===== src/rtl/automatic_door_controller.sv =====
// Automatic bi-parting sliding door controller.
// Moore FSM driving four motor enables, with a bolt indicator and a sticky
// tamper alarm raised by repeated manual-open attempts on a locked, closed door.
module automatic_door_controller #(
    parameter int unsigned ALARM_TRIES = 3
) (
    input  logic       clk,
    input  logic       reset,
    input  logic       pa,
    input  logic       pp,
    input  logic       mo,
    input  logic       r,
    input  logic       l,
    input  logic       m,
    input  logic       lk,
    output logic [1:0] yt,
    output logic [1:0] yt1,
    output logic       m2r,
    output logic       m2l,
    output logic       r2m,
    output logic       l2m,
    output logic       bt,
    output logic       alarm
);

    typedef enum logic [1:0] {
        CLOSED  = 2'b00,
        OPENING = 2'b01,
        OPEN    = 2'b10,
        CLOSING = 2'b11
    } door_state_e;

    localparam logic [1:0] TRIES = 2'(ALARM_TRIES);

    door_state_e state_q, state_d;
    logic [1:0]  cnt_q;
    logic        mo_q;
    logic        alarm_q;
    logic        open_drv_q;
    logic        close_drv_q;
    logic        attempt;

    // Next-state selection; earlier branches take priority within each state.
    always_comb begin
        // NOTE: default first so every path assigns state_d and no latch is inferred.
        state_d = state_q;
        case (state_q)
            CLOSED: begin
                if (lk)
                    state_d = CLOSED;
                else if (pa || mo)
                    state_d = OPENING;
            end
            OPENING: begin
                if (r && l)
                    state_d = OPEN;
            end
            OPEN: begin
                if (!(pa || pp))
                    state_d = CLOSING;
            end
            CLOSING: begin
                if (pa || pp || mo)
                    state_d = OPENING;
                else if (m)
                    state_d = CLOSED;
            end
            default: state_d = CLOSED;
        endcase
    end

    // A manual-open attempt is a fresh mo rising edge against a locked, closed door.
    assign attempt = (state_q == CLOSED) && lk && mo && !mo_q;

    // State, attempt counter, alarm and motor drives all update together.
    always_ff @(posedge clk) begin
        // NOTE: non-blocking assignments keep every register sampling pre-edge values.
        if (!reset) begin
            state_q     <= CLOSED;
            cnt_q       <= 2'd0;
            mo_q        <= 1'b0;
            alarm_q     <= 1'b0;
            open_drv_q  <= 1'b0;
            close_drv_q <= 1'b0;
        end else begin
            state_q     <= state_d;
            mo_q        <= mo;
            // Drives are registered from the next state so they track yt with no extra delay.
            open_drv_q  <= (state_d == OPENING);
            close_drv_q <= (state_d == CLOSING);

            if (attempt && (cnt_q != TRIES)) begin
                cnt_q <= cnt_q + 2'd1;
                if ((cnt_q + 2'd1) == TRIES)
                    alarm_q <= 1'b1;
            end else if (!lk && !alarm_q) begin
                cnt_q <= 2'd0;
            end
        end
    end

    assign yt    = state_q;
    assign yt1   = state_d;
    assign m2r   = open_drv_q;
    assign m2l   = open_drv_q;
    assign r2m   = close_drv_q;
    assign l2m   = close_drv_q;
    // Bolt follows lk combinationally so an unlock releases it the same cycle.
    assign bt    = (state_q == CLOSED) && lk;
    assign alarm = alarm_q;

endmodule


===== config.mk =====
export PLATFORM = ihp-sg13g2
export DESIGN_NAME = automatic_door_controller
export DESIGN_NICKNAME = d
export VERILOG_FILES = /design/src/rtl/automatic_door_controller.sv
export SDC_FILE = /design/constraint.sdc
export NUM_CORES = 1
export LEC_CHECK = 0
export BUFFER_PORTS_ARGS = -buffer_cell sg13g2_buf_4
export CAP_MARGIN = 10
export CORE_AREA = 24 24 87 90
export DETAILED_ROUTE_END_ITERATION = 10
export DIE_AREA = 0 0 111 114
export PLACE_DENSITY_LB_ADDON = 0.3
export SKIP_CTS_REPAIR_TIMING = 1
export SLEW_MARGIN = 20
export SYNTH_ARGS = -nofsm -noshare
export SYNTH_HDL_FRONTEND = slang
export SYNTH_SLANG_ARGS = --single-unit

===== constraint.sdc =====
create_clock -name clk -period 0.88 [get_ports clk]
set_clock_uncertainty 0.15 [all_clocks]
set_input_delay 0.044 -clock clk [delete_from_list [all_inputs] [get_ports clk]]
set_output_delay 0.044 -clock clk [all_outputs]
set_load 0.1 [all_outputs]

==> results by group, run 1 <==
Finish
  • Layout fillers: 268
  • Layout cell share with drive strength beyond 1: 40.7%
  • # nets final: 97
  • Ant diodes: 0
  • Post-layout util: 32.9%
  • Synth-to-layout area growth: 64.8%
  • Multi-input logic area: 348 um^2
  • Sequential Area: 399 um^2
  • Finished layout cell area: 0.00125 mm^2

Worst hold path
  • Hold path startpoint: m
  • Hold crit path type: in -> reg
  • Hold Crit Depth: 3

Drt
  • Routed Antenna Nets: 0
  • DR vias: 415
  • Drt pass-1 iters: 3
  • Starting DRC count in detailed routing: 30
  • Post-DR vias/cell: 4.83
  • # DRC: 0
  • WL/cell: 20.8 um
  • Drt total wl: 1790 um

STA
  • Fin crit period: 1.09 ns
  • Fin crit share: 124%
  • Highest clock rate: 919 MHz
  • Fin. max-slew vios: 0
  • Endpoints failing hold: 2
  • Worst hold slack: -0.0129 ns
  • Count of final setup violators: 8
  • Worst slew margin: 92.9%
  • Max-fanout violation count: 0
  • Final WS setup: -0.208 ns
  • Worst Tran Pin Value: 0.177 ns
  • RSZ-0062 raised after global routing: true

Global route
  • GRT Overall Usage: 2.06%
  • Number of global-route vias before repair: 418
  • Gr ovfl total: 0
  • Largest net degree at the start of global routing: 7
  • Global-route wire length before repair: 2600 um
  • Initial antenna violation count: 0

Die
  • I/O pin count: 19
  • Initial Util: 19.9%
  • Die Y: 114 um
  • Core Box Area: 0.00380 mm^2
  • Die area: 0.0127 mm^2
  • # Taps: 0
  • DIE WIDTH: 111 um
  • Placement Rows: 16

Worst setup path
  • CP peak stage delay: 0.22 ns
  • Critical path class: reg -> out
  • Crit path from: yt[1]$_SDFF_PN0_
  • Worst path depth: 4
  • Worst R2R Start: yt[1]$_SDFF_PN0_
  • Critical-path top delay cell: dfrbpq_2
  • Crit path max-delay family: simple AND/OR/NAND/NOR gates
  • Worst Path Required: 0.69 ns
  • Worst Path Max Fanout: 6
  • WP data arrival: 0.89 ns
  • Worst-path cell chain: nand3b_1, o21ai_1, nand2_2, buf_8
  • CP startpoint kind: flip-flop
  • Worst Reg-to-Reg Cells: 4
  • Critical path buffers and inverters: 1
  • Setup crit end kind: primary output

Clock tree
  • Clock sink total: 8
  • Clk slew on worst S/H paths: 0.05 ns
  • Num CTS Buffers: 3
  • Clock H-tree levels: 1
  • Worst skew pair latency: 0.16 ns
  • CTS max path bufs: 2
  • CTS tree: built
  • Root buffer cell: buf_2

Placement
  • Post-DP Area: 0.00114 mm^2
  • GP Congestion: 0.519
  • DP Worst Slack: -0.0467 ns
  • Post-detail-place hpwl: 1480 um
  • Port-buffer cells: 18

Synthesis
  • Synth top area share: 51.7%
  • Seq cells post-synth: 8
  • Cells after Synth: 47
  • YS warnings: 1
  • Synth Area per Inst: 16.1 um^2
  • Area contributors post-synth: dfrbpq_1, o21ai_1, and2_1
  • Synth area leader: dfrbpq_1
  • Seq/Total Area, Yosys: 51.7%
  • Post-synth cell types: 19
  • Mapped cell area: 758 um^2

Power and ir drop
  • Worst vdd ir: 0.00322 V
  • Power per standard cell area: 837 mW/mm^2
  • Power Total: 1.05 mW
  • Leakage: 165 nW

Status
  • Violated checks: negative hold slack, negative setup slack
  • Outcome: finished with violations

Run
  • Max-Cap Viols: 0
==> tightest hold or removal path, delay by kind of cell <==
kind	cells	cell delay (ns)
simple gates	1	0.09
buf+inv	1	0.07
compound gates	1	0.05
==> power by group <==
| group | internal, mW | switching (mW) |
|---|---|---|
| sequential | 0.522 | 0.00961 |
| clock | 0.0675 | 0.0806 |
| combinational | 0.137 | 0.231 |
==> sequential cells by signal (all words and copies together), names as in the netlist <==
name	count
alarm	1
yt	2
mo_q	1
m2l	1
l2m	1
cnt_q	2
==> kinds of logic (layout without fill, tap and decap cells) <==
group,Yosys count,count (layout),share of synthesized area (%)
multiplexers,1,1,2.39
other,1,8,0.957
AO/OA/AOI/OAI,11,11,13.9
buffers and inverters,4,36,3.35
flip-flops,8,8,51.7
AND/OR/NAND/NOR,22,22,27.8
==> routing by layer <==
metal / routed length, um / GRT usage (%) / share of wire [%]
Metal2: 806 / 4.13 / 45
Metal3: 966 / 4.09 / 54
Metal4: 14 / 0 / 0.78
Metal5: 0 / 0 / 0
==> synthesized netlist by cell type <==
master / number
dfrbpq_1: 8
nand3b_1: 2
a22oi_1: 1
and2_1: 4
buf_1: 2
o21ai_1: 6
or2_1: 1
nor2_1: 3
tiehi: 1
or2_2: 1
mux2_1: 1
nor2b_1: 2
nand3_1: 1
and4_1: 2
nand2_1: 4
a21oi_1: 3
inv_1: 2
nor2_2: 2
a21o_1: 1
==> per-stage QoR <==
step | TNS (ns) | std cells
floorplan | -2.48 | 54
global placement | -0.153 | 80
detailed placement | -0.221 | 80
CTS | -0.890 | 83
global route | -1.37 | 86
finish | -0.841 | 86
==> path summary, 6_finish.rpt <==
path / endpoint / slack (ns)
min: l2m$_SDFF_PN0_ / -0.01
min reg2reg: alarm$_SDFFE_PN0P_ / 0.17
max: yt1[0] / -0.21
max reg2reg: yt[1]$_SDFF_PN0_ / -0.13
==> cell usage in the layout, fill, tap and decap left out <==
cell	synthesis	final
buf_4	0	15
tiehi	1	8
buf_1	2	8
o21ai_1	6	6
buf_2	0	6
dfrbpq_1	8	4
dfrbpq_2	0	4
nor2_1	3	3
and2_1	4	3
buf_8	0	3
nand2_2	0	2
and4_1	2	2
inv_1	2	2
a21oi_1	3	2
nor2b_1	2	2
nand2_1	4	2
nor2_2	2	2
nand3b_1	2	2
dlygate4sd3_1	0	2
a21o_1	1	1
mux2_1	1	1
a21oi_2	0	1
nand3_1	1	1
and2_2	0	1
or2_2	1	1
a22oi_1	1	1
or2_1	1	1
==> final cells by class <==
type,count,share of cell area (%)
repair buffers,31,32.5
flip-flops and latches,8,31.9
multi-input cells,34,27.9
tie cells,8,4.64
clock buffers,3,2.18
inverters,2,0.871
No activity file was read; power rests on OpenSTA's default activity.
==> inputs of run 2 (changes only) <==
--- a/config.mk
+++ b/config.mk
@@ -10,6 +10,7 @@
 export CORE_AREA = 24 24 87 90
 export DETAILED_ROUTE_END_ITERATION = 10
 export DIE_AREA = 0 0 111 114
+export GPL_TIMING_DRIVEN = 1
 export PLACE_DENSITY_LB_ADDON = 0.3
 export SKIP_CTS_REPAIR_TIMING = 1
 export SLEW_MARGIN = 20
==> constraint.sdc (replaced) <==
create_clock -name clk -period 0.88 [get_ports clk]
set_clock_uncertainty 0.15 [all_clocks]
set_input_delay 0 -clock clk [delete_from_list [all_inputs] [get_ports clk]]
set_output_delay 0 -clock clk [all_outputs]
set_load 0.1 [all_outputs]
==> run 2 against run 1 <==
  * The flow still finishes with violations (negative hold slack, negative setup slack)
  * Combinational power increased by 11%
  * Routed wire length up 14%
  * Core utilization increased by 2.4 points
  * Sequential cell count is the same
  * Clock power is essentially flat
  * Final cell count rose by 3.5%
  * First-iteration DRC count rose by 47%
  * Via count is 12% higher
  * Count of clock-buffer cells in the layout stayed put
  * Sequential share of layout area down 2.2 points
  * Critical endpoint is now cnt_q[1]$_SDFFE_PN0P_
  * Highest routed layer unchanged
==> results by group, run 2 (synthesis results as in run 1) <==
Finish
  • Commonest non-fill, non-tap cell in the layout: buf_4
  • Sequential Area: 399 um^2
  • Finished Layout Cells: 89
  • Most frequent cells in the layout: buf_4, buf_1, tiehi, o21ai_1, buf_2
  • Layout fillers: 256
  • # nets final: 100
  • Layout cell share with drive strength beyond 1: 42.7%
  • Multi-input logic area: 359 um^2
  • Ant diodes: 0
  • Synth-to-layout area growth: 76.8%
  • Post-layout util: 35.3%

Worst setup path
  • Crit path from: yt[1]$_SDFF_PN0_
  • R2R setup slack: -0.20 ns
  • Worst Path Max Fanout: 5
  • Setup crit end kind: flip-flop
  • CP startpoint kind: flip-flop
  • WP data arrival: 0.95 ns
  • Critical path class: reg -> reg
  • Worst R2R Start: yt[1]$_SDFF_PN0_
  • Worst Path Required: 0.75 ns

STA
  • Worst slew margin: 92.7%
  • Count of final setup violators: 9
  • Setup Total Neg Slack: -1.25 ns
  • Worst hold slack: -0.0829 ns
  • Final WS setup: -0.200 ns
  • Worst Tran Pin Value: 0.184 ns
  • Fin crit share: 123%
  • Fin crit period: 1.08 ns
  • Fin. max-slew vios: 0
  • RSZ-0062 raised after global routing: true
  • Highest clock rate: 926 MHz
  • Max-fanout violation count: 0
  • Endpoints failing hold: 1

Die
  • Die Y: 114 um
  • Initial Util: 19.9%
  • DIE WIDTH: 111 um
  • Die area: 0.0127 mm^2
  • Placement Rows: 16
  • I/O pin count: 19
  • Core Box Area: 0.00380 mm^2
  • # Taps: 0

Global route
  • Number of global-route vias before repair: 455
  • GRT Overall Usage: 2.23%
  • Global-route wire length before repair: 2920 um
  • Gr ovfl total: 0
  • Largest net degree at the start of global routing: 7
  • Initial antenna violation count: 0

Power and ir drop
  • Psw: 327 uW
  • Internal Dissipation: 754 uW
  • Worst vdd ir: 0.00220 V
  • Combinational power share: 37.6%
  • Reg power frac: 49.0%
  • Power per standard cell area: 806 mW/mm^2
  • Leakage: 164 nW
  • Switching share of power: 30.3%
  • Clock power share: 13.4%

Drt
  • Drt pass-1 iters: 3
  • Post-DR vias/cell: 5.24
  • Routed Antenna Nets: 0
  • WL/cell: 23.0 um
  • Starting DRC count in detailed routing: 44
  • Drt total wl: 2040 um
  • # DRC: 0
  • DR vias: 466

Placement
  • Total placed cells including tap cells: 77
  • Post-detail-place hpwl: 1520 um
  • GP Congestion: 0.521
  • Port-buffer cells: 18
  • DP Worst Slack: -0.0247 ns

Status
  • Outcome: finished with violations
  • Violated checks: negative hold slack, negative setup slack

Clock tree
  • Worst skew pair latency: 0.15 ns
  • CTS max path bufs: 2
  • Clk slew on worst S/H paths: 0.05 ns
  • Clock sink total: 8
  • Num CTS Buffers: 3
  • Clock H-tree levels: 1
  • CTS tree: built
  • Root buffer cell: buf_2

Worst hold path
  • Hold path startpoint: pp
  • Hold crit path type: in -> reg

Run
  • Max-Cap Viols: 0
run 2: changes by cell type in the layout (fill, tap and decap cells not counted), sizes merged:
cell | before | now
dlygate4sd3 | 2 | 4
buf | 32 | 33
run 2: stage by stage:
stage               cell area (um^2)  power (mW)
floorplan                        826       0.761
global placement                1120       0.867
detailed placement              1120       0.867
CTS                             1150        1.01
global route                    1340        1.13
finish                          1340        1.08
run 2: area by class of cell:
| class | instances | share of cell area, % |
|---|---|---|
| multi-input combinational | 34 | 26.8 |
| timing repair buffer | 34 | 36.3 |
| tie | 8 | 4.33 |
| sequential | 8 | 29.8 |
| inverter | 2 | 0.812 |
| clock buffer | 3 | 2.03 |
run 2: path summary, 6_finish.rpt:
path,endpoint,depth (start not counted)
worst max-delay path,cnt_q[1]$_SDFFE_PN0P_,7
worst min-delay path,l2m$_SDFF_PN0_,3
worst max register to register,cnt_q[1]$_SDFFE_PN0P_,7
worst min register to register,alarm$_SDFFE_PN0P_,2
run 2: power by group through the flow:
stage / registers, mW / clock network [mW] / logic (mW)
floorplan: 0.598 / 0 / 0.163
global placement: 0.538 / 0 / 0.329
detailed placement: 0.539 / 0 / 0.328
CTS: 0.531 / 0.154 / 0.330
global route: 0.531 / 0.172 / 0.427
finish: 0.530 / 0.145 / 0.406
run 2: worst max-delay path, cell delays in order (launching register included):
cell,delay (ns)
dfrbpq_2,0.20
buf_1,0.09
nor2_2,0.05
buf_1,0.07
and4_1,0.15
buf_2,0.10
nand2_2,0.05
a21oi_1,0.08
run 2: layer usage:
layer,up-vias,track usage [%],routed length [um],share of wire [%]
Metal5,-,0,0,0
Metal4,0,0,68,3.3
Metal3,9,3.92,1010,49
Metal2,216,5.13,965,47
Metal1,241,-,-,-
==> inputs of run 3 (changes only) <==
--- a/config.mk
+++ b/config.mk
@@ -8,6 +8,7 @@
 export BUFFER_PORTS_ARGS = -buffer_cell sg13g2_buf_4
 export CAP_MARGIN = 10
 export CORE_AREA = 24 24 87 90
+export CTS_BUF_LIST = sg13g2_buf_8
 export DETAILED_ROUTE_END_ITERATION = 10
 export DIE_AREA = 0 0 111 114
 export GPL_TIMING_DRIVEN = 1
==> run 3 against run 2 <==
  * The run still ends with negative hold slack, negative setup slack unresolved
  * Non-clock buffer count is 4 lower
  * Setup slack better by 0.063 ns
  * Count of clock-buffer cells in the layout stayed put
  * Routed wire length is 4.8% lower
  * Critical path depth is 1 lower
  * Clock power is 140% higher
  * Via count is 4.5% lower
  * First-iteration DRC count is 25% lower
  * Sequential share of layout area is 0.41 points higher
  * Maximum frequency is 6.2% higher
  * Final cell count is 4.5% lower
  * Highest routed layer unchanged
==> results by group, run 3 (synthesis results as in run 1) <==
STA
  • Fin crit share: 115%
  • Endpoints failing hold: 1
  • Worst slew margin: 94.2%
  • Fin. max-slew vios: 0
  • Max-fanout violation count: 0
  • Highest clock rate: 984 MHz
  • Fin crit period: 1.02 ns
  • Worst hold slack: -0.0488 ns
  • Final WS setup: -0.136 ns
  • Count of final setup violators: 7
  • RSZ-0062 raised after global routing: true
  • Worst Tran Pin Value: 0.146 ns

Worst setup path
  • Worst Path Max Fanout: 5
  • Setup crit end kind: primary output
  • Critical path class: reg -> out
  • Critical-path top delay cell: dfrbpq_2
  • WP data arrival: 0.87 ns
  • CP startpoint kind: flip-flop
  • Worst Path Required: 0.73 ns
  • Worst-path cell chain: buf_1, nor2_2, a22oi_1, or2_1, nand2_2, buf_8
  • CP peak stage delay: 0.20 ns

Drt
  • Routed Antenna Nets: 0
  • Drt pass-1 iters: 3
  • DR vias: 445
  • Post-DR vias/cell: 5.24
  • Drt total wl: 1940 um
  • Starting DRC count in detailed routing: 33
  • WL/cell: 22.9 um
  • # DRC: 0

Global route
  • Initial antenna violation count: 0
  • Global-route wire length before repair: 2930 um
  • Largest net degree at the start of global routing: 7
  • GRT Overall Usage: 2.27%
  • Number of global-route vias before repair: 459
  • Gr ovfl total: 0

Die
  • # Taps: 0
  • Core Box Area: 0.00380 mm^2
  • I/O pin count: 19
  • Placement Rows: 16
  • DIE WIDTH: 111 um
  • Die Y: 114 um
  • Die area: 0.0127 mm^2
  • Initial Util: 19.9%

Power and ir drop
  • Worst vdd ir: 0.00525 V
  • Leakage: 164 nW
  • Power per standard cell area: 961 mW/mm^2
  • Power Total: 1.27 mW

Clock tree
  • Clock H-tree levels: 1
  • CTS tree: built
  • Clock sink total: 8
  • CTS max path bufs: 2
  • Root buffer cell: buf_8
  • Clk slew on worst S/H paths: 0.02 ns
  • Worst skew pair latency: 0.12 ns
  • Num CTS Buffers: 3

Finish
  • Commonest non-fill, non-tap cell in the layout: buf_4
  • Synth-to-layout area growth: 74.4%
  • Layout cell share with drive strength beyond 1: 48.2%
  • Finished Layout Cells: 85
  • # nets final: 96
  • Post-layout util: 34.8%
  • Ant diodes: 0
  • Most frequent cells in the layout: buf_4, tiehi, buf_8, o21ai_1, buf_1

Worst hold path
  • Hold crit path type: in -> reg

Placement
  • GP Congestion: 0.521
  • Port-buffer cells: 18
  • Total placed cells including tap cells: 77
  • Post-detail-place hpwl: 1520 um

Run
  • Max-Cap Viols: 0

Status
  • Outcome: finished with violations
  • Violated checks: negative hold slack, negative setup slack
-- run 3: critical path: cells and delay by family (launching register included) --
family | cells | cell delay (ns)
AND/OR/NAND/NOR | 3 | 0.23
flip-flops | 1 | 0.20
buffers and inverters | 2 | 0.20
AO/OA/AOI/OAI | 1 | 0.11
-- run 3: power by group --
part / switching [mW] / internal (mW) / total, mW
clock: 0.0985 / 0.250 / 0.349
sequential: 0.00913 / 0.525 / 0.534
combinational: 0.237 / 0.151 / 0.388
-- run 3: through the flow --
step | hold slack (ns) | TNS [ns] | worst slack [ns] | cell area [um^2]
2_1_floorplan | -0.0635 | -2.39 | -0.932 | 826
3_3_place_gp | 0.0194 | -0.0397 | -0.0124 | 1120
3_5_place_dp | 0.0218 | -0.108 | -0.0247 | 1120
4_1_cts | -0.110 | -0.538 | -0.158 | 1190
5_1_grt | -0.0378 | -0.896 | -0.205 | 1320
6_report | -0.0488 | -0.405 | -0.136 | 1320
-- run 3: path summary, 6_finish.rpt --
| check | end | cells past startpoint | slack, ns | from |
|---|---|---|---|---|
| max | yt1[0] | 6 | -0.14 | yt[1]$_SDFF_PN0_ |
| min | l2m$_SDFF_PN0_ | 3 | -0.05 | pp |
| max reg2reg | yt[1]$_SDFF_PN0_ | 5 | -0.06 | yt[1]$_SDFF_PN0_ |
| min reg2reg | alarm$_SDFFE_PN0P_ | 2 | 0.17 | alarm$_SDFFE_PN0P_ |
-- run 3: metal layers --
layer   track usage (%)  part of all wire (%)  wire, um
Metal3             3.92                    51       996
Metal2             5.32                    45       883
Metal4                0                   3.3        64
Metal5                0                     0         0
-- run 3: area by class of cell --
type / instances / area (um^2)
Timing Repair Buffer: 30 / 415
Sequential cell: 8 / 399
Tie cell: 8 / 58.1
Clock buffer: 3 / 70.8
Inverter: 2 / 10.9
Multi-Input combinational cell: 34 / 368
Fill cell: 264 / 2480
